This design was run with a modified .lib file in place of the original IHP SG13G2 PDK's. Gate delays, capacitances and power were changed (see the excerpt below), so these are not the results of the original IHP SG13G2. The PDK's .lef, .gds and wire RC files are unchanged.

==> src/rtl/sdram_port_arbiter_pkg.sv <==
// rtl/sdram_port_arbiter_pkg.sv - shared state encoding and default widths for the SDRAM port arbiter
package sdram_port_arbiter_pkg;

   localparam int DEF_ADDR_W = 24;
   localparam int DEF_DATA_W = 16;

   typedef enum logic [1:0] {
      IDLE    = 2'd0,
      ISSUE   = 2'd1,
      WAIT_RD = 2'd2
   } arb_state_t;

endpackage

==> src/rtl/sdram_port_arbiter_if.sv <==
// rtl/sdram_port_arbiter_if.sv - requester and controller side signals of the SDRAM port arbiter
interface sdram_port_arbiter_if
   import sdram_port_arbiter_pkg::*;
#(
   parameter int NUM_PORTS = 2,
   parameter int ADDR_W    = DEF_ADDR_W,
   parameter int DATA_W    = DEF_DATA_W
);
   logic [NUM_PORTS-1:0]        port_req;
   logic [NUM_PORTS-1:0]        port_we;
   logic [NUM_PORTS*ADDR_W-1:0] port_addr;
   logic [NUM_PORTS*DATA_W-1:0] port_wdata;
   logic [NUM_PORTS-1:0]        port_ack;
   logic [NUM_PORTS-1:0]        port_rvalid;
   logic [DATA_W-1:0]           port_rdata;
   logic                        ctrl_req;
   logic                        ctrl_we;
   logic [ADDR_W-1:0]           ctrl_addr;
   logic [DATA_W-1:0]           ctrl_wdata;
   logic                        ctrl_ready;
   logic                        ctrl_rvalid;
   logic [DATA_W-1:0]           ctrl_rdata;
   logic                        busy;
   logic                        rd_timeout_err;

   // arbiter view
   modport slave (
      input  port_req, port_we, port_addr, port_wdata,
      input  ctrl_ready, ctrl_rvalid, ctrl_rdata,
      output port_ack, port_rvalid, port_rdata,
      output ctrl_req, ctrl_we, ctrl_addr, ctrl_wdata,
      output busy, rd_timeout_err
   );

   // requesters plus controller view
   modport master (
      output port_req, port_we, port_addr, port_wdata,
      output ctrl_ready, ctrl_rvalid, ctrl_rdata,
      input  port_ack, port_rvalid, port_rdata,
      input  ctrl_req, ctrl_we, ctrl_addr, ctrl_wdata,
      input  busy, rd_timeout_err
   );

endinterface

==> src/rtl/sdram_port_arbiter_rr_picker.sv <==
// rtl/sdram_port_arbiter_rr_picker.sv - combinational round-robin select of one requesting port
module rr_picker #(
   parameter int NUM_PORTS = 2,
   parameter int PTR_W     = 1
) (
   input  logic [NUM_PORTS-1:0] req,
   input  logic [PTR_W-1:0]     rr_ptr,
   output logic [PTR_W-1:0]     grant_idx,
   output logic                 any_req
);

   logic           found;
   logic [PTR_W:0] sum;

   // Scan upward from rr_ptr with wrap-around; the first set request wins
   always_comb begin
      found     = 1'b0;
      sum       = '0;
      grant_idx = rr_ptr;
      any_req   = |req;
      for (int k = 0; k < NUM_PORTS; k++) begin
         sum = {1'b0, rr_ptr} + (PTR_W+1)'(k);
         if (sum >= (PTR_W+1)'(NUM_PORTS)) begin
            sum = sum - (PTR_W+1)'(NUM_PORTS);
         end
         if (!found && req[sum[PTR_W-1:0]]) begin
            found     = 1'b1;
            grant_idx = sum[PTR_W-1:0];
         end
      end
   end

endmodule

==> src/rtl/sdram_port_arbiter.sv <==
// rtl/sdram_port_arbiter.sv - round-robin sharing of one SDRAM controller between requester ports
module sdram_port_arbiter
   import sdram_port_arbiter_pkg::*;
#(
   parameter int NUM_PORTS  = 2,
   parameter int ADDR_W     = DEF_ADDR_W,
   parameter int DATA_W     = DEF_DATA_W,
   parameter int RD_TIMEOUT = 64
) (
   input logic                 CLOCK_100,
   input logic                 rst_n,
   sdram_port_arbiter_if.slave bus
);

   localparam int PTR_W = (NUM_PORTS > 1) ? $clog2(NUM_PORTS) : 1;
   localparam int CNT_W = $clog2(RD_TIMEOUT) + 1;

   arb_state_t state, state_nxt;

   logic [PTR_W-1:0]     rr_ptr, grant, pick_idx, grant_inc;
   logic                 any_req, accept, rd_done, rd_abort;
   logic [CNT_W-1:0]     timeout_cnt;
   logic                 ctrl_req_q, ctrl_we_q, rd_timeout_err_q;
   logic [ADDR_W-1:0]    ctrl_addr_q;
   logic [DATA_W-1:0]    ctrl_wdata_q, port_rdata_q;
   logic [NUM_PORTS-1:0] port_rvalid_q;

   rr_picker #(
      .NUM_PORTS (NUM_PORTS),
      .PTR_W     (PTR_W)
   ) u_picker (
      .req       (bus.port_req),
      .rr_ptr    (rr_ptr),
      .grant_idx (pick_idx),
      .any_req   (any_req)
   );

   assign accept    = (state == ISSUE) && ctrl_req_q && bus.ctrl_ready;
   assign rd_done   = (state == WAIT_RD) && bus.ctrl_rvalid;
   assign rd_abort  = (state == WAIT_RD) && !bus.ctrl_rvalid
                      && (timeout_cnt == CNT_W'(RD_TIMEOUT - 1));
   assign grant_inc = (grant == PTR_W'(NUM_PORTS - 1)) ? '0 : grant + PTR_W'(1);

   // Ack is the only combinational output: it marks the controller accept cycle
   assign bus.port_ack       = accept ? (NUM_PORTS'(1) << grant) : '0;
   assign bus.port_rvalid    = port_rvalid_q;
   assign bus.port_rdata     = port_rdata_q;
   assign bus.ctrl_req       = ctrl_req_q;
   assign bus.ctrl_we        = ctrl_we_q;
   assign bus.ctrl_addr      = ctrl_addr_q;
   assign bus.ctrl_wdata     = ctrl_wdata_q;
   assign bus.busy           = (state != IDLE);
   assign bus.rd_timeout_err = rd_timeout_err_q;

   // State register
   always_ff @(posedge CLOCK_100 or negedge rst_n) begin
      if (!rst_n) begin
         state <= IDLE;
      end else begin
         state <= state_nxt;
      end
   end

   // Next state: one outstanding transaction, writes finish on accept, reads on data or timeout
   always_comb begin
      state_nxt = state;
      case (state)
         IDLE:    if (any_req) state_nxt = ISSUE;
         ISSUE:   if (accept) state_nxt = ctrl_we_q ? IDLE : WAIT_RD;
         WAIT_RD: if (rd_done || rd_abort) state_nxt = IDLE;
         default: state_nxt = IDLE;
      endcase
   end

   // Command latch, round-robin pointer, read return routing and timeout tracking
   always_ff @(posedge CLOCK_100 or negedge rst_n) begin
      if (!rst_n) begin
         rr_ptr           <= '0;
         grant            <= '0;
         ctrl_req_q       <= 1'b0;
         ctrl_we_q        <= 1'b0;
         ctrl_addr_q      <= '0;
         ctrl_wdata_q     <= '0;
         port_rvalid_q    <= '0;
         port_rdata_q     <= '0;
         rd_timeout_err_q <= 1'b0;
         timeout_cnt      <= '0;
      end else begin
         port_rvalid_q <= '0;
         case (state)
            IDLE: begin
               if (any_req) begin
                  grant        <= pick_idx;
                  ctrl_req_q   <= 1'b1;
                  ctrl_we_q    <= bus.port_we[pick_idx];
                  ctrl_addr_q  <= bus.port_addr[pick_idx*ADDR_W +: ADDR_W];
                  ctrl_wdata_q <= bus.port_wdata[pick_idx*DATA_W +: DATA_W];
               end
            end
            ISSUE: begin
               if (accept) begin
                  ctrl_req_q  <= 1'b0;
                  rr_ptr      <= grant_inc;
                  timeout_cnt <= '0;
               end
            end
            WAIT_RD: begin
               if (rd_done) begin
                  port_rdata_q  <= bus.ctrl_rdata;
                  port_rvalid_q <= NUM_PORTS'(1) << grant;
               end else if (rd_abort) begin
                  rd_timeout_err_q <= 1'b1;
               end else if (timeout_cnt != '1) begin
                  timeout_cnt <= timeout_cnt + CNT_W'(1);
               end
            end
            default: ;
         endcase
      end
   end

endmodule

==> src/flat_wrapper.sv <==
// flat-port wrapper written by rule: the top's interface ports become plain ports
module sdram_port_arbiter_flat import sdram_port_arbiter_pkg::*;
#(
   parameter int NUM_PORTS  = 2,
   parameter int ADDR_W     = DEF_ADDR_W,
   parameter int DATA_W     = DEF_DATA_W,
   parameter int RD_TIMEOUT = 64
)
  (CLOCK_100, rst_n, bus_port_req, bus_port_we, bus_port_addr, bus_port_wdata, bus_ctrl_ready, bus_ctrl_rvalid, bus_ctrl_rdata, bus_port_ack, bus_port_rvalid, bus_port_rdata, bus_ctrl_req, bus_ctrl_we, bus_ctrl_addr, bus_ctrl_wdata, bus_busy, bus_rd_timeout_err);
  sdram_port_arbiter_if #(.NUM_PORTS(NUM_PORTS), .ADDR_W(ADDR_W), .DATA_W(DATA_W)) bus_i ();
  input logic CLOCK_100;
  input logic rst_n;
  input wire logic [$bits(bus_i.port_req)-1:0] bus_port_req;
  input wire logic [$bits(bus_i.port_we)-1:0] bus_port_we;
  input wire logic [$bits(bus_i.port_addr)-1:0] bus_port_addr;
  input wire logic [$bits(bus_i.port_wdata)-1:0] bus_port_wdata;
  input wire logic [$bits(bus_i.ctrl_ready)-1:0] bus_ctrl_ready;
  input wire logic [$bits(bus_i.ctrl_rvalid)-1:0] bus_ctrl_rvalid;
  input wire logic [$bits(bus_i.ctrl_rdata)-1:0] bus_ctrl_rdata;
  output wire logic [$bits(bus_i.port_ack)-1:0] bus_port_ack;
  output wire logic [$bits(bus_i.port_rvalid)-1:0] bus_port_rvalid;
  output wire logic [$bits(bus_i.port_rdata)-1:0] bus_port_rdata;
  output wire logic [$bits(bus_i.ctrl_req)-1:0] bus_ctrl_req;
  output wire logic [$bits(bus_i.ctrl_we)-1:0] bus_ctrl_we;
  output wire logic [$bits(bus_i.ctrl_addr)-1:0] bus_ctrl_addr;
  output wire logic [$bits(bus_i.ctrl_wdata)-1:0] bus_ctrl_wdata;
  output wire logic [$bits(bus_i.busy)-1:0] bus_busy;
  output wire logic [$bits(bus_i.rd_timeout_err)-1:0] bus_rd_timeout_err;
  assign bus_i.port_req = bus_port_req;
  assign bus_i.port_we = bus_port_we;
  assign bus_i.port_addr = bus_port_addr;
  assign bus_i.port_wdata = bus_port_wdata;
  assign bus_i.ctrl_ready = bus_ctrl_ready;
  assign bus_i.ctrl_rvalid = bus_ctrl_rvalid;
  assign bus_i.ctrl_rdata = bus_ctrl_rdata;
  assign bus_port_ack = bus_i.port_ack;
  assign bus_port_rvalid = bus_i.port_rvalid;
  assign bus_port_rdata = bus_i.port_rdata;
  assign bus_ctrl_req = bus_i.ctrl_req;
  assign bus_ctrl_we = bus_i.ctrl_we;
  assign bus_ctrl_addr = bus_i.ctrl_addr;
  assign bus_ctrl_wdata = bus_i.ctrl_wdata;
  assign bus_busy = bus_i.busy;
  assign bus_rd_timeout_err = bus_i.rd_timeout_err;
  sdram_port_arbiter #(.NUM_PORTS(NUM_PORTS), .ADDR_W(ADDR_W), .DATA_W(DATA_W), .RD_TIMEOUT(RD_TIMEOUT)) u_core (.CLOCK_100(CLOCK_100), .rst_n(rst_n), .bus(bus_i));
endmodule
==> config.mk <==
export PLATFORM = ihp-sg13g2
export DESIGN_NAME = sdram_port_arbiter_flat
export DESIGN_NICKNAME = d
export VERILOG_FILES = /design/src/rtl/sdram_port_arbiter_pkg.sv /design/src/rtl/sdram_port_arbiter_if.sv /design/src/rtl/sdram_port_arbiter_rr_picker.sv /design/src/rtl/sdram_port_arbiter.sv /design/src/flat_wrapper.sv
export SDC_FILE = /design/constraint.sdc
export NUM_CORES = 1
export LEC_CHECK = 0
export BUFFER_PORTS_ARGS = -buffer_cell sg13g2_buf_2
export CELL_PAD_IN_SITES_DETAIL_PLACEMENT = 1
export CELL_PAD_IN_SITES_GLOBAL_PLACEMENT = 2
export CORE_ASPECT_RATIO = 0.5
export CORE_MARGIN = 24
export CORE_UTILIZATION = 27
export CTS_CLUSTER_SIZE = 4
export DETAILED_ROUTE_END_ITERATION = 10
export GPL_ROUTABILITY_DRIVEN = 0
export LIB_FILES = /design/modified/sg13g2_stdcell_typ_1p20V_25C.lib
export PLACE_DENSITY = 0.74
export SYNTH_ARGS = -nofsm -noshare
export SYNTH_HDL_FRONTEND = slang
export SYNTH_HIERARCHICAL = 1
export SYNTH_SLANG_ARGS = --single-unit
==> constraint.sdc <==
create_clock -name CLOCK_100 -period 1 [get_ports CLOCK_100]
set_input_delay 0.2 -clock CLOCK_100 [delete_from_list [all_inputs] [get_ports CLOCK_100]]
set_output_delay 0.2 -clock CLOCK_100 [all_outputs]
set_load 0.02 [all_outputs]
==> ihp-sg13g2_excerpts/config.mk <==
# Some lines of ihp-sg13g2/config.mk
# The design's config.mk overrides what is set with ?=.
export DONT_USE_CELLS += \
sg13g2_lgcp_1 \
sg13g2_sighold \
sg13g2_slgcp_1 \
sg13g2_dfrbp_2
export CORE_MARGIN ?= 17.5
export PLACE_DENSITY ?= 0.65
export MIN_ROUTING_LAYER    ?= Metal2
export MAX_ROUTING_LAYER    ?= Metal5
==> ihp-sg13g2_excerpts/tech.lef <==
# Some lines of ihp-sg13g2/lef/sg13g2_tech.lef
LAYER Metal1
  TYPE ROUTING ;
  DIRECTION HORIZONTAL ;
  PITCH 0.42 ;
  WIDTH 0.16 ;
END Metal1
LAYER Metal2
  TYPE ROUTING ;
  DIRECTION VERTICAL ;
  PITCH 0.48 ;
  WIDTH 0.20 ;
END Metal2
LAYER Metal3
  TYPE ROUTING ;
  DIRECTION HORIZONTAL ;
  PITCH 0.42 ;
  WIDTH 0.20 ;
END Metal3
LAYER Metal4
  TYPE ROUTING ;
  DIRECTION VERTICAL ;
  PITCH 0.48 ;
  WIDTH 0.20 ;
END Metal4
LAYER Metal5
  TYPE ROUTING ;
  DIRECTION HORIZONTAL ;
  PITCH 0.42 ;
  WIDTH 0.20 ;
END Metal5
# Some lines of ihp-sg13g2/lef/sg13g2_stdcell.lef
SITE CoreSite
  CLASS CORE ;
  SIZE 0.48 BY 3.78 ;
END CoreSite
==> ihp-sg13g2_excerpts/setRC.tcl <==
# Some lines of ihp-sg13g2/setRC.tcl
# kohm/um and pF/um, for estimates until the routed wires are extracted.
set_layer_rc -layer Metal2 -resistance 2.53519E-03 -capacitance 1.69121E-04
set_layer_rc -layer Metal3 -resistance 1.54329E-03 -capacitance 1.82832E-04
set_layer_rc -layer Metal4 -resistance 6.31424E-04 -capacitance 1.66454E-04
set_layer_rc -layer Metal5 -resistance 6.84051E-04 -capacitance 8.57431E-05
set_wire_rc -signal -resistance 2.07259E-03 -capacitance 1.73072E-04
set_wire_rc -clock -resistance 2.48603E-03 -capacitance 1.44812E-04
==> ihp-sg13g2_excerpts/modified/cells.lib <==
/* Modified .lib (not the original IHP SG13G2 values) */
/* Excerpt of the modified library that the flow read. Cells: for some kinds of gate, the type with
   the most total area after synthesis of run 1. Some cells of the worst setup path after layout of
   run 1 are included. Some of that path's arcs have their delay table, with only the index points
   near the path's slews and loads. The other tables are samples, cut to their first index points.
   Other cells, attributes and tables are omitted. */
/* /design/modified/sg13g2_stdcell_typ_1p20V_25C.lib (modified) */
library (sg13g2_stdcell_typ_1p20V_25C) {
  delay_model : table_lookup;
  capacitive_load_unit (1,pf);
  leakage_power_unit : "1pW";
  time_unit : "1ns";
  voltage_unit : "1V";
  nom_voltage : 1.2;
  power_lut_template (POWER_7x7ds1) {
    variable_1 : input_transition_time;
    variable_2 : total_output_net_capacitance;
  }
  lu_table_template (TIMING_DELAY_7x7ds1) {
    variable_1 : input_net_transition;
    variable_2 : total_output_net_capacitance;
  }
  power_lut_template (passive_POWER_7x1ds1) {
    variable_1 : input_transition_time;
  }
  cell (sg13g2_a21oi_1) {
    area : 9.072;
    cell_leakage_power : 93.8711;
    pin (Y) {
      direction : "output";
      function : "!((A1*A2)+B1)";
      timing () {
        related_pin : "A1";
        timing_sense : negative_unate;
        timing_type : combinational;
        cell_rise (TIMING_DELAY_7x7ds1) {
          index_1 ("0.0186, 0.0966, 0.174");
          index_2 ("0.001, 0.0234");
          values ( \
            "0.059576, 0.226953", \
            "0.0922627, 0.268176", \
            "0.110155, 0.302834" \
          );
        }
      }
      internal_power () {
        related_pin : "B1";
        rise_power (POWER_7x7ds1) {
          index_1 ("0.0186, 0.0966");
          index_2 ("0.001, 0.0234");
          values ( \
            "0.00205045, 0.00245955", \
            "0.0019961, 0.00223201" \
          );
        }
      }
    }
    pin (A1) {
      direction : "input";
      capacitance : 0.0030742;
    }
    pin (A2) {
      direction : "input";
      capacitance : 0.00311048;
    }
    pin (B1) {
      direction : "input";
      capacitance : 0.00293586;
    }
  }
  cell (sg13g2_and2_1) {
    area : 9.072;
    cell_leakage_power : 79.8138;
    pin (X) {
      direction : "output";
      function : "(A*B)";
      timing () {
        related_pin : "A";
        timing_sense : positive_unate;
        timing_type : combinational;
        cell_rise (TIMING_DELAY_7x7ds1) {
          index_1 ("0.0186, 0.0966, 0.174");
          index_2 ("0.001, 0.0234");
          values ( \
            "0.0503861, 0.102662", \
            "0.0748503, 0.127866", \
            "0.0909044, 0.144548" \
          );
        }
      }
    }
    pin (A) {
      direction : "input";
      capacitance : 0.00322905;
    }
    pin (B) {
      direction : "input";
      capacitance : 0.00322087;
    }
  }
  cell (sg13g2_buf_4) {
    area : 14.5152;
    cell_leakage_power : 317.113;
    pin (X) {
      direction : "output";
      function : "A";
    }
    pin (A) {
      direction : "input";
      capacitance : 0.00510897;
    }
  }
  cell (sg13g2_buf_8) {
    area : 23.5872;
    pin (X) {
      direction : "output";
      function : "A";
      timing () {
        related_pin : "A";
        timing_sense : positive_unate;
        timing_type : combinational;
        cell_rise (TIMING_DELAY_7x7ds1) {
          index_1 ("0.0186, 0.0966, 0.174");
          index_2 ("0.001, 0.1872, 0.312");
          values ( \
            "0.0670445, 0.154453, 0.207094", \
            "0.112414, 0.201234, 0.253696", \
            "0.141931, 0.233107, 0.285456" \
          );
        }
      }
    }
    pin (A) {
      direction : "input";
      capacitance : 0.0118208;
    }
  }
  cell (sg13g2_dfrbpq_1) {
    area : 48.9888;
    cell_leakage_power : 347.151;
    pin (Q) {
      direction : "output";
      function : "IQ";
    }
    pin (CLK) {
      direction : "input";
      capacitance : 0.00351749;
      internal_power () {
        rise_power (passive_POWER_7x1ds1) {
          index_1 ("0.0186, 0.0966");
          values ( \
            "0.0106049, 0.0102341" \
          );
        }
      }
    }
    pin (D) {
      direction : "input";
      capacitance : 0.00180292;
    }
    pin (RESET_B) {
      direction : "input";
      capacitance : 0.00646006;
    }
    ff (IQ,IQN) {
      clear : "RESET_B'";
      clocked_on : "CLK";
      next_state : "D";
    }
  }
  cell (sg13g2_dfrbpq_2) {
    area : 50.8032;
    pin (Q) {
      direction : "output";
      function : "IQ";
      timing () {
        related_pin : "CLK";
        timing_sense : non_unate;
        timing_type : rising_edge;
        cell_rise (TIMING_DELAY_7x7ds1) {
          index_1 ("0.0186, 0.0966");
          index_2 ("0.001, 0.0468");
          values ( \
            "0.123934, 0.177041", \
            "0.151721, 0.204821" \
          );
        }
      }
    }
    pin (CLK) {
      direction : "input";
      capacitance : 0.00352941;
    }
    pin (D) {
      direction : "input";
      capacitance : 0.00180757;
    }
    pin (RESET_B) {
      direction : "input";
      capacitance : 0.00651601;
    }
    ff (IQ,IQN) {
      clear : "RESET_B'";
      clocked_on : "CLK";
      next_state : "D";
    }
  }
  cell (sg13g2_inv_1) {
    area : 5.4432;
    cell_leakage_power : 39.692;
    pin (Y) {
      direction : "output";
      function : "!(A)";
      timing () {
        related_pin : "A";
        timing_sense : negative_unate;
        timing_type : combinational;
        cell_rise (TIMING_DELAY_7x7ds1) {
          index_1 ("0.0186, 0.0966, 0.174");
          index_2 ("0.001, 0.0234");
          values ( \
            "0.0191252, 0.0789541", \
            "0.0370451, 0.118462", \
            "0.0459971, 0.149758" \
          );
        }
      }
    }
    pin (A) {
      direction : "input";
      capacitance : 0.00275275;
    }
  }
  cell (sg13g2_mux2_1) {
    area : 18.144;
    cell_leakage_power : 216.778;
    pin (X) {
      direction : "output";
      function : "(!S*A0)+(S*A1)";
      timing () {
        related_pin : "A0";
        timing_sense : positive_unate;
        timing_type : combinational;
        cell_rise (TIMING_DELAY_7x7ds1) {
          index_1 ("0.0186, 0.0966");
          index_2 ("0.001, 0.0234, 0.039");
          values ( \
            "0.0886492, 0.167891, 0.2177", \
            "0.128499, 0.208114, 0.258031" \
          );
        }
      }
    }
    pin (A0) {
      direction : "input";
      capacitance : 0.00308641;
    }
    pin (A1) {
      direction : "input";
      capacitance : 0.00320192;
    }
    pin (S) {
      direction : "input";
      capacitance : 0.00560584;
    }
  }
  cell (sg13g2_nand2_1) {
    area : 7.2576;
    cell_leakage_power : 36.5605;
    pin (Y) {
      direction : "output";
      function : "!(A*B)";
    }
    pin (A) {
      direction : "input";
      capacitance : 0.00291479;
    }
    pin (B) {
      direction : "input";
      capacitance : 0.0030079;
    }
  }
  cell (sg13g2_nand2_2) {
    area : 10.8864;
    pin (Y) {
      direction : "output";
      function : "!(A*B)";
      timing () {
        related_pin : "A";
        timing_sense : negative_unate;
        timing_type : combinational;
        cell_fall (TIMING_DELAY_7x7ds1) {
          index_1 ("0.0186, 0.0966");
          index_2 ("0.001, 0.0468");
          values ( \
            "0.0205417, 0.0950804", \
            "0.0360115, 0.125715" \
          );
        }
      }
    }
    pin (A) {
      direction : "input";
      capacitance : 0.00564754;
    }
    pin (B) {
      direction : "input";
      capacitance : 0.00577026;
    }
  }
  cell (sg13g2_nor2_2) {
    area : 10.8864;
    pin (Y) {
      direction : "output";
      function : "!(A+B)";
      timing () {
        related_pin : "B";
        timing_sense : negative_unate;
        timing_type : combinational;
        cell_rise (TIMING_DELAY_7x7ds1) {
          index_1 ("0.0186, 0.0966");
          index_2 ("0.001, 0.0234, 0.039");
          values ( \
            "0.0288866, 0.092365, 0.134827", \
            "0.047974, 0.123915, 0.16733" \
          );
        }
      }
    }
    pin (A) {
      direction : "input";
      capacitance : 0.00684792;
    }
    pin (B) {
      direction : "input";
      capacitance : 0.0066131;
    }
  }
  cell (sg13g2_nor2b_1) {
    area : 9.072;
    cell_leakage_power : 118.535;
    pin (Y) {
      direction : "output";
      function : "!(A+!B_N)";
    }
    pin (A) {
      direction : "input";
      capacitance : 0.00344971;
    }
    pin (B_N) {
      direction : "input";
      capacitance : 0.0026738;
    }
  }
  cell (sg13g2_nor2b_2) {
    area : 12.7008;
    pin (Y) {
      direction : "output";
      function : "!(A+!B_N)";
      timing () {
        related_pin : "B_N";
        timing_sense : positive_unate;
        timing_type : combinational;
        cell_rise (TIMING_DELAY_7x7ds1) {
          index_1 ("0.0186, 0.0966");
          index_2 ("0.001, 0.0468");
          values ( \
            "0.0730583, 0.199003", \
            "0.108423, 0.234478" \
          );
        }
      }
    }
    pin (A) {
      direction : "input";
      capacitance : 0.00669255;
    }
    pin (B_N) {
      direction : "input";
      capacitance : 0.00316295;
    }
  }
  cell (sg13g2_o21ai_1) {
    area : 9.072;
    cell_leakage_power : 69.652;
    pin (Y) {
      direction : "output";
      function : "!((A1+A2)*B1)";
      timing () {
        related_pin : "A1";
        timing_sense : negative_unate;
        timing_type : combinational;
        cell_rise (TIMING_DELAY_7x7ds1) {
          index_1 ("0.0186, 0.0966");
          index_2 ("0.001, 0.0234, 0.039");
          values ( \
            "0.0561469, 0.187847, 0.278027", \
            "0.0800926, 0.215067, 0.305484" \
          );
        }
      }
      internal_power () {
        related_pin : "B1";
        rise_power (POWER_7x7ds1) {
          index_1 ("0.0186, 0.0966, 0.174");
          index_2 ("0.001, 0.0234");
          values ( \
            "0.0012946, 0.00168719", \
            "0.00117737, 0.00150676", \
            "0.00129071, 0.00139619" \
          );
        }
      }
    }
    pin (A1) {
      direction : "input";
      capacitance : 0.00431558;
    }
    pin (A2) {
      direction : "input";
      capacitance : 0.00427597;
    }
    pin (B1) {
      direction : "input";
      capacitance : 0.00410833;
    }
  }
  cell (sg13g2_or2_1) {
    area : 9.072;
    cell_leakage_power : 112.597;
    pin (X) {
      direction : "output";
      function : "(A+B)";
      timing () {
        related_pin : "A";
        timing_sense : positive_unate;
        timing_type : combinational;
        cell_rise (TIMING_DELAY_7x7ds1) {
          index_1 ("0.0186, 0.0966");
          index_2 ("0.001, 0.0234, 0.039");
          values ( \
            "0.0411477, 0.0893089, 0.121015", \
            "0.0682772, 0.11682, 0.148565" \
          );
        }
      }
    }
    pin (A) {
      direction : "input";
      capacitance : 0.00269094;
    }
    pin (B) {
      direction : "input";
      capacitance : 0.00250386;
    }
  }
}
Results with the modified .lib:
# Cells and area after synthesis of run 1, for the excerpt's cell types

Instances and area:

| cell             | count | total area (um2) |
|---|---|---|
| dfrbpq_1         | 72    | 3,527.2 |
| a21oi_1          | 47    | 426.4 |
| o21ai_1          | 45    | 408.2 |
| nor2b_1          | 43    | 390.1 |
| nand2_1          | 52    | 377.4 |
| mux2_1           | 18    | 326.6 |
| buf_4            | 6     | 87.1 |
| buf_8            | 2     | 47.2 |
| inv_1            | 7     | 38.1 |
| and2_1           | 3     | 27.2 |
| or2_1            | 3     | 27.2 |
| nor2_2           | 2     | 21.8 |
| other types (16) | 48    | 471.7 |
| total            | 348   | 6,176.2 |

# Slew, load and delay along the final worst setup path of run 1

With extracted wires. A load is pins plus wire; the timer also models wire resistance, so a delay can differ from the table's value at that load.

Path type: reg2out
Clock arrival at the launching flip-flop: 0.4247 ns

Arc by arc:

| cell     | pins     | edges        | input wire delay (ns) | input transition (ns) | load capacitance (pF) | cell delay (ns) |
|---|---|---|---|---|---|---|
| dfrbpq_2 | CLK to Q | rise to rise | 0.0000                | 0.0406                | 0.0110                | 0.1434 |
| nor2b_2  | B_N to Y | rise to rise | 0.0001                | 0.0270                | 0.0114                | 0.1055 |
| nand2_2  | A to Y   | rise to fall | 0.0001                | 0.0640                | 0.0233                | 0.0700 |
| nor2_2   | B to Y   | fall to rise | 0.0004                | 0.0627                | 0.0183                | 0.0940 |
| buf_8    | A to X   | rise to rise | 0.0002                | 0.0889                | 0.0292                | 0.1212 |

Arrival: 0.9603 ns
Required time: 0.8000 ns
Setup slack: -0.1603 ns

Results with the modified .lib:
==> flow_metrics.py, run 1 <==
metrics = {
    "worst_setup_path": {
        "worstRegToRegCells": 8,
        "r2r_setup_slack_ns": -0.07,
        "worstSetupPathType": "reg2out",
        "r2r_start": "u_core/rr_ptr",
        "cpLargestDelayFamily": "simple AND/OR/NAND/NOR gates",
        "cp.depth": 4,
        "cp_max_fo": 3,
        "worst_setup_path_start_kind": "flop",
        "cp_slowest_cell": "dfrbpq_2",
        "slowest_delay_ns": 0.14,
        "r2r_end": "u_core/bus.ctrl_addr[0]",
        "cp-end-kind": "primary output",
        "path_cells": "nor2b_2 > nand2_2 > nor2_2 > buf_8",
        "cp.required_ns": 0.80,
        "critPathArrivalTime_ns": 0.96,
        "crit_buf_inv": 1,
    },
    "global_routing": {
        "grt_usage": 0.0629,
        "grt_pass1_vias": 3644,
        "grt_remaining_overflow": 0,
        "grt_max_degree": 17,
        "antenna_found_initial": 0,
        "grt_pass1_wl_um": 28200,
    },
    "power": {
        "powerDensity_nw_per_um2": 1370,
        "p_leak_nw": 460,
        "ir_drop_mv": 11.8,
    },
    "detailed_routing": {
        "drc": 0,
        "finalWirelength_um": 19600,
        "avgRoutedWirePerCell_um": 31.8,
        "drtIter0Drc": 179,
        "first_pass_iters": 4,
        "via_per_inst": 5.53,
        "vias": 3409,
        "ant_nets": 0,
    },
    "cells_and_area": {
        "utilization": 0.489,
        "antenna_cells": 0,
        "drive_above_1_share": 0.507,
        "fillers": 1418,
        "syn2layout_area_growth_pct": 72.6,
        "layout.nets": 715,
    },
    "synth": {
        "syn_nets": 452,
        "syn-instance-count": 348,
        "synthMuxAreaShare": 0.0529,
        "synth_warnings": 5,
        "synth_comb_area_leader": "simple AND/OR/NAND/NOR gates",
        "synthXorXnorAreaFrac": 0,
        "synth_compound_area_frac": 0.153,
        "synth_seq_area_share": 0.571,
        "yosys.cell_types.count": 28,
        "postSynthAreaPerCell_um2": 17.7,
        "synth_seq_cells": 72,
        "synthSimpleGateAreaFrac": 0.177,
        "mappedNetlistArea_um2": 6180,
        "synthFlopType": "dfrbpq_1",
    },
    "die": {
        "coreArea_um2": 21800,
        "num_rows": 27,
        "die_height_um": 155,
        "start_util": 0.283,
        "die_area_um2": 40600,
        "ios": 168,
        "tapcell.inserted": 0,
        "fp.dieW_um": 262,
    },
    "timing": {
        "slew_headroom": 0.868,
        "worst_slew_pin_slew_ns": 0.332,
        "period_minus_slack_ns": 1.16,
        "rsz0062_at_grt": "true",
        "skew_ns": 0.00827,
        "fmax_ghz": 0.862,
        "hold_viol_final": 0,
        "maxSlewViolCount": 0,
        "fin_ws_ns": -0.160,
        "drv_fanout": 1,
        "timing.final.crit_share": 1.16,
        "setup_violations": 42,
    },
    "worst_hold_path": {
        "hp-start": "bus_port_wdata[30]",
        "worstHoldEndpoint": "u_core/bus.ctrl_wdata[14]",
        "hold_depth": 3,
        "min_path_type": "in2reg",
    },
    "placed_design": {
        "post-place-ws_ns": -0.218,
        "hpwl_um": 15200,
        "port_buffers": 167,
    },
    "clock_tree": {
        "cts_buffer_depth": 2,
        "path_clk_slew_ns": 0.04,
        "cts_buffers": 17,
        "root_buffer": "buf_8",
        "cts_htree_levels": 4,
        "clk_latency_ns": 0.43,
        "cts.sinks": 72,
        "cts_tree": "done",
    },
    "flow_run": {
        "maxCapViolations": 0,
    },
    "status": {
        "violations": "max-fanout violations, negative setup slack",
        "status": "finished with violations",
    },
}
[layout by cell type, fill, tap and decap left out, drive strengths merged, types with 2 or more instances in the layout]
master       synthesis  routed
mux2                18      18
nand2               52      52
nor3                 4       4
nor2                 8       8
a21o                 4       4
or2                  4       4
a21oi               47      47
dfrbpq              72      72
nand2b               3       3
dlygate4sd3          0      30
inv                  7       7
nand3                4       4
o21ai               45      45
nor2b               43      43
buf                 23     262
a221oi               4       4
and2                 3       3
nand3b               2       2
[registers in the layout, indices dropped and copies added, names as in the netlist]
signal / flops
u_core/bus.ctrl_wdata: 16
u_core/bus.ctrl_addr: 24
u_core/bus.rd_timeout_err: 1
u_core/state: 2
u_core/grant: 1
u_core/rr_ptr: 1
u_core/timeout_cnt: 7
u_core/bus.port_rvalid: 2
u_core/bus.port_rdata: 16
u_core/bus.ctrl_req: 1
u_core/bus.ctrl_we: 1
[per-stage QoR]
| step | TNS, ns | hold WS (ns) | cell area [um^2] | std cells | power (mW) |
|---|---|---|---|---|---|
| 6_report | -2.02 | 0.00895 | 10700 | 617 | 14.6 |
| 3_5_place_dp | -6.16 | 0.210 | 8250 | 553 | 10.1 |
| 3_3_place_gp | -4.66 | 0.206 | 8230 | 551 | 10.0 |
| 4_1_cts | -1.70 | 0.00329 | 10200 | 613 | 14.3 |
| 5_1_grt | -4.86 | 0.00202 | 10700 | 617 | 15.3 |
| 2_1_floorplan | 0 | 0.198 | 6180 | 348 | 8.02 |
[synthesized netlist by cell type (all sizes together), types with 2 or more instances]
library cell	instances	area share
dfrbpq	72	0.57
nand2	52	0.061
a21oi	47	0.069
o21ai	45	0.066
nor2b	43	0.063
buf	23	0.041
mux2	18	0.053
nor2	8	0.011
inv	7	0.0062
a21o	4	0.0082
a221oi	4	0.0094
nand3	4	0.0059
nor3	4	0.0059
or2	4	0.0062
and2	3	0.0044
nand2b	3	0.0053
nand3b	2	0.0041
[cells by family after synthesis]
family / count (synthesis)
compound gates: 100
buf+inv: 30
mux: 18
flops: 72
simple gates: 128
[worst register-to-register path, delay by kind of cell, from the launching register on]
| kind | cells | stage delay [ns] |
|---|---|---|
| flops | 1 | 0.15 |
| simple gates | 2 | 0.06 |
| buf+inv | 3 | 0.45 |
| compound gates | 3 | 0.31 |
[worst max-delay path by stage]
| stage | from | end |
|---|---|---|
| after CTS | u_core/state[0] | bus_port_ack[1] |
| after detailed placement | bus_port_req[1] | u_core/bus.ctrl_wdata[2] |
| after global routing | u_core/state[0] | bus_port_ack[0] |
| after global placement | bus_port_req[1] | u_core/bus.ctrl_wdata[15] |
| final | u_core/state[0] | bus_port_ack[0] |
| after floorplan | bus_port_req[1] | u_core/bus.ctrl_wdata[14] |
[layout make-up]
class / instances / area [um^2] / area share
Inverter: 7 / 38.1 / 0.00357
Sequential cell: 72 / 3530 / 0.331
Multi-Input combinational cell: 246 / 2670 / 0.251
Timing Repair Buffer: 267 / 3590 / 0.337
Clock buffer: 25 / 822 / 0.0771
[per-layer routing]
metal   wire, um  global-route usage  vias to the layer above
Metal5         0                   0                        -
Metal4       423             0.00130                        0
Metal3      5950              0.0730                       56
Metal2     13200               0.192                     1572
Metal1         -                   -                     1781
[power breakdown]
| part | internal [mW] | total [mW] | switching (mW) |
|---|---|---|---|
| registers | 5.37 | 5.84 | 0.465 |
| clock network | 2.05 | 3.32 | 1.26 |
| logic | 2.44 | 5.40 | 2.97 |
| total | 9.86 | 14.6 | 4.69 |
[what timing repair did]
| item | CTS | global route |
|---|---|---|
| pin swaps | 12 | 27 |
| resized for setup | 83 | 45 |
| endpoints found under the setup margin | 38 | 62 |
| setup buffers | 7 | 3 |
| endpoints found under the hold margin | 28 | 2 |
| hold buffers | 28 | 2 |
Note: power is estimated with default switching activity, not from simulation.
==> run 2: changes to the inputs <==
- ABC_AREA: unset -> 1
- SYNTH_HIERARCHICAL: 1 -> unset
Results with the modified .lib:
==> flow_metrics.py, run 2 <==
metrics = {
    "synth": {
        "yosys.cell_types.count": 24,
        "syn_nets": 546,
        "synth_seq_cells": 72,
        "synthTopCellsByCount": "96 x inv_1, 88 x o21ai_1, 76 x nand2_1, 72 x dfrbpq_1, 36 x nand2_2",
        "synth_warnings": 1,
        "postSynthAreaPerCell_um2": 15.4,
        "synth_top_cell_area_share": 0.517,
        "syn-instance-count": 442,
        "yosysMostFrequentCell": "inv_1",
        "synth_seq_area_share": 0.517,
        "synth_area_leaders": "dfrbpq_1 52%, o21ai_1 12%, nand2_1 8.1%, inv_1 7.7%, nand2_2 5.7%",
        "mappedNetlistArea_um2": 6820,
        "yosysTopAreaCell": "dfrbpq_1",
        "synthFlopType": "dfrbpq_1",
    },
    "detailed_routing": {
        "via_per_inst": 4.96,
        "first_pass_iters": 4,
        "avgRoutedWirePerCell_um": 26.7,
        "vias": 3613,
        "drtIter0Drc": 173,
        "finalWirelength_um": 19400,
        "ant_nets": 0,
        "drc": 0,
    },
    "die": {
        "fp.dieW_um": 273,
        "num_rows": 29,
        "coreArea_um2": 24600,
        "tapcell.inserted": 0,
        "die_area_um2": 43700,
        "die_height_um": 160,
        "ios": 168,
        "start_util": 0.277,
    },
    "cells_and_area": {
        "syn2layout_area_growth_pct": 59.7,
        "final_cell_mix": "185 x buf_2, 91 x inv_1, 88 x o21ai_1",
        "layout.nets": 826,
        "final_common_cell": "buf_2",
        "drive_above_1_share": 0.416,
        "largest_reg_flops": 24,
        "fillers": 1711,
        "antenna_cells": 0,
    },
    "worst_setup_path": {
        "r2r_start": "u_core.rr_ptr",
        "cp_max_fo": 3,
        "cp-end-kind": "primary output",
        "worst_setup_path_start_kind": "flop",
        "cp.required_ns": 0.80,
        "critPathArrivalTime_ns": 1.07,
        "worstSetupPathType": "reg2out",
        "crit_start": "u_core.state[0]",
    },
    "global_routing": {
        "antenna_found_initial": 0,
        "grt_usage": 0.0583,
        "grt_remaining_overflow": 0,
        "grt_pass1_vias": 3804,
        "grt_max_degree": 17,
        "grt_pass1_wl_um": 28500,
    },
    "power": {
        "powerDensity_nw_per_um2": 1310,
        "ir_drop_mv": 22.8,
        "p_leak_nw": 524,
        "power_mw": 14.3,
    },
    "clock_tree": {
        "cts_buffers": 17,
        "cts_tree": "done",
        "cts.sinks": 72,
        "path_clk_slew_ns": 0.04,
        "cts_buffer_depth": 2,
        "clk_latency_ns": 0.43,
        "cts_htree_levels": 4,
        "root_buffer": "buf_8",
    },
    "placed_design": {
        "hpwl_um": 15300,
        "port_buffers": 167,
        "post-place-ws_ns": -0.559,
    },
    "status": {
        "violations": "max-fanout violations, negative setup slack",
        "status": "finished with violations",
    },
    "flow_run": {
        "maxCapViolations": 0,
    },
    "timing": {
        "slew_headroom": 0.880,
        "period_minus_slack_ns": 1.27,
        "setup_violations": 8,
        "rsz0062_at_grt": "true",
        "drv_fanout": 1,
        "skew_ns": 0.0132,
        "maxSlewViolCount": 0,
        "fin_ws_ns": -0.268,
        "timing.final.crit_share": 1.27,
        "worst_slew_pin_slew_ns": 0.300,
        "fmax_ghz": 0.789,
        "hold_viol_final": 0,
    },
    "worst_hold_path": {
        "min_path_type": "in2reg",
        "hp-start": "bus_port_addr[3]",
    },
}
[run 2: power by group]
| part | total, mW | switching, mW | internal [mW] |
|---|---|---|---|
| Combinational | 5.16 | 2.99 | 2.17 |
| Clock | 3.31 | 1.26 | 2.05 |
| Sequential | 5.80 | 0.455 | 5.35 |
| Total | 14.3 | 4.70 | 9.58 |
[run 2: kinds of logic (layout without fill, tap and decap cells)]
family          count (synthesis)  count (layout)  share of synthesized area
flops                          72              72                      0.517
compound gates                 91              91                      0.122
mux                            16              16                     0.0426
simple gates                  144             144                      0.180
buf+inv                       119             405                      0.138
[run 2: critical path, cell delays in order, from the launching register on]
cell and delay (ns):
dfrbpq_2 0.15, inv_4 0.02, nor2_2 0.06, inv_2 0.04
nor3_2 0.09, inv_2 0.07, nor2_2 0.09, buf_8 0.11
[run 2: layer usage]
metal   track usage  vias up  routed length [um]
Metal4            0        4                 133
Metal5            0        -                  12
Metal3       0.0659       32                5480
Metal2        0.179     1592               13800
Metal1            -     1985                   -
[run 2: stage by stage]
step / TNS [ns] / cells / utilization / hold slack (ns) / instance area [um^2]
floorplan: 0 / 442 / - / 0.197 / 6820
global placement: -6.81 / 648 / 0.354 / 0.203 / 8730
detailed placement: -13.14 / 649 / 0.355 / 0.207 / 8730
CTS: -2.47 / 721 / 0.423 / 0.000639 / 10400
global route: -2.29 / 728 / 0.442 / 0.00653 / 10900
finish: -0.813 / 728 / 0.442 / 0.0135 / 10900
[run 2: final timing paths]
path                       depth (start not counted)                        end  slack, ns
hold / removal                                     5    u_core.bus.ctrl_addr[3]       0.01
hold reg to reg                                    1  u_core.bus.rd_timeout_err       0.21
setup reg to reg                                   9   u_core.bus.ctrl_addr[12]      -0.05
setup / recovery                                   7            bus_port_ack[0]      -0.27
max in group asynchronous                          3   u_core.bus.ctrl_addr[20]       0.58
min in group asynchronous                          1   u_core.bus.port_rdata[0]       0.04
[run 2: repair_timing]
item	in CTS	in global routing
pin swaps	10	16
endpoints found under the setup margin	36	53
hold buffers	35	6
resized for setup	26	42
endpoints found under the hold margin	30	6
cloned	0	0
setup buffers	12	8
[run 2: cell type report]
class	instances	area (um^2)	share of cell area
multi-input combinational	251	2410	0.221
clock buffer	25	822	0.0755
inverter	98	561	0.0515
sequential	72	3530	0.325
timing repair buffer	282	3560	0.327
==> run 3: changes to the inputs <==
- MAX_ROUTING_LAYER: unset -> Metal4
- RECOVER_POWER: unset -> 50
Results with the modified .lib:
==> flow_metrics.py, run 3 (synthesis results as in run 2) <==
metrics = {
    "timing": {
        "worst_slew_pin_slew_ns": 0.335,
        "rsz0062_at_grt": "true",
        "drv_fanout": 1,
        "timing.final.crit_share": 1.26,
        "maxSlewViolCount": 0,
        "setup_violations": 14,
        "fmax_ghz": 0.792,
        "hold_slack_ns": 0.0143,
        "period_minus_slack_ns": 1.26,
        "setup_tns_ns": -0.939,
        "skew_ns": 0.0140,
        "fin_ws_ns": -0.263,
        "slew_headroom": 0.866,
        "hold_viol_final": 0,
    },
    "detailed_routing": {
        "vias": 3582,
        "first_pass_iters": 4,
        "ant_nets": 0,
        "drtIter0Drc": 179,
        "via_per_inst": 4.93,
        "avgRoutedWirePerCell_um": 26.6,
        "finalWirelength_um": 19400,
        "drc": 0,
    },
    "global_routing": {
        "grt_max_degree": 17,
        "antenna_found_initial": 0,
        "grt_usage": 0.0808,
        "grt_pass1_vias": 3834,
        "grt_remaining_overflow": 0,
        "grt_pass1_wl_um": 28500,
    },
    "cells_and_area": {
        "antenna_cells": 0,
        "final_cell_mix": "185 x buf_2, 91 x inv_1, 88 x o21ai_1",
        "final_common_cell": "buf_2",
        "drive_above_1_share": 0.398,
        "largest_reg_flops": 24,
        "layout.nets": 825,
        "syn2layout_area_growth_pct": 57.0,
        "utilization": 0.435,
        "layoutNonFillerInstCount": 727,
    },
    "placed_design": {
        "hpwl_um": 15300,
        "port_buffers": 167,
        "place_inst": 649,
    },
    "die": {
        "num_rows": 29,
        "die_height_um": 160,
        "die_area_um2": 43700,
        "tapcell.inserted": 0,
        "ios": 168,
        "fp.dieW_um": 273,
        "coreArea_um2": 24600,
        "start_util": 0.277,
    },
    "power": {
        "p_leak_nw": 525,
        "ir_drop_mv": 23.0,
        "power_mw": 14.2,
        "swShare": 0.330,
        "powerDensity_nw_per_um2": 1330,
        "internal_power_mw": 9.51,
        "p_sw_mw": 4.69,
        "p_seq_frac": 0.409,
        "p_comb_frac": 0.357,
        "p_clk_frac": 0.234,
    },
    "flow_run": {
        "maxCapViolations": 0,
    },
    "clock_tree": {
        "cts_htree_levels": 4,
        "cts_buffers": 17,
        "clk_latency_ns": 0.43,
        "path_clk_slew_ns": 0.04,
        "cts.sinks": 72,
        "cts_buffer_depth": 2,
        "cts_tree": "done",
        "root_buffer": "buf_8",
    },
    "worst_setup_path": {
        "r2r_end": "u_core.bus.ctrl_addr[12]",
        "worstRegToRegCells": 9,
        "cp.required_ns": 0.80,
        "r2r_setup_slack_ns": -0.05,
        "r2r_start": "u_core.rr_ptr",
        "cp-end-kind": "primary output",
        "critPathArrivalTime_ns": 1.06,
        "worst_setup_path_start_kind": "flop",
        "worstSetupPathType": "reg2out",
        "cp_max_fo": 3,
    },
    "worst_hold_path": {
        "min_path_type": "in2reg",
        "worstHoldEndpoint": "u_core.bus.ctrl_addr[5]",
        "hp-start": "bus_port_addr[5]",
        "hold_depth": 5,
    },
    "status": {
        "status": "finished with violations",
        "violations": "max-fanout violations, negative setup slack",
    },
}
-- run 3: critical path, cell delays in order, from the launching register on --
cell,delay (ns)
dfrbpq_2,0.15
inv_4,0.02
nor2_2,0.06
inv_2,0.04
nor3_2,0.09
inv_2,0.07
nor2_2,0.09
buf_8,0.11
-- run 3: what timing repair did --
action                                  4_1_cts  5_1_grt
pin swaps                                    10       16
endpoints found under the setup margin       36       52
hold buffers                                 35        6
setup buffers                                12        7
hold endpoints to repair                     30        6
gates resized for setup                      26       40
-- run 3: how the worst max path moves through the flow --
stage,start,end,slack [ns],cells after the start
finish,u_core.state[0],bus_port_ack[0],-0.26,7
global route,u_core.state[0],bus_port_ack[0],-0.37,7
CTS,u_core.state[0],bus_port_ack[1],-0.31,7
detailed placement,bus_port_req[1],u_core.bus.ctrl_addr[12],-0.56,12
floorplan,bus_port_req[1],u_core.bus.ctrl_addr[10],0.1,9
global placement,bus_port_req[1],u_core.bus.ctrl_addr[20],-0.22,10
-- run 3: power by group through the flow --
stage	clock network, mW	registers (mW)	logic (mW)
floorplan	0	6.33	2.06
global placement	0	5.81	4.34
detailed placement	0	5.84	4.42
CTS	3.39	5.82	4.83
global route	3.50	5.92	5.59
finish	3.32	5.80	5.07
-- run 3: per-stage QoR --
stage / setup WS (ns) / instance area (um^2)
after floorplan: 0.0976 / 6820
after global placement: -0.217 / 8730
after detailed placement: -0.559 / 8730
after CTS: -0.315 / 10400
after global routing: -0.369 / 10700
final: -0.263 / 10700
-- run 3: layout make-up --
type,instances,area (um^2)
repair buffers,281,3400
flip-flops and latches,72,3530
fillers,1722,13900
inverters,98,557
clock buffers,25,822
multi-input cells,251,2400
-- run 3: routing by layer --
metal | vias up | track usage | routed length [um]
Metal3 | 24 | 0.0656 | 5450
Metal2 | 1575 | 0.181 | 13800
Metal1 | 1983 | - | -
Metal4 | 0 | 0 | 110
Metal5 | - | - | 0
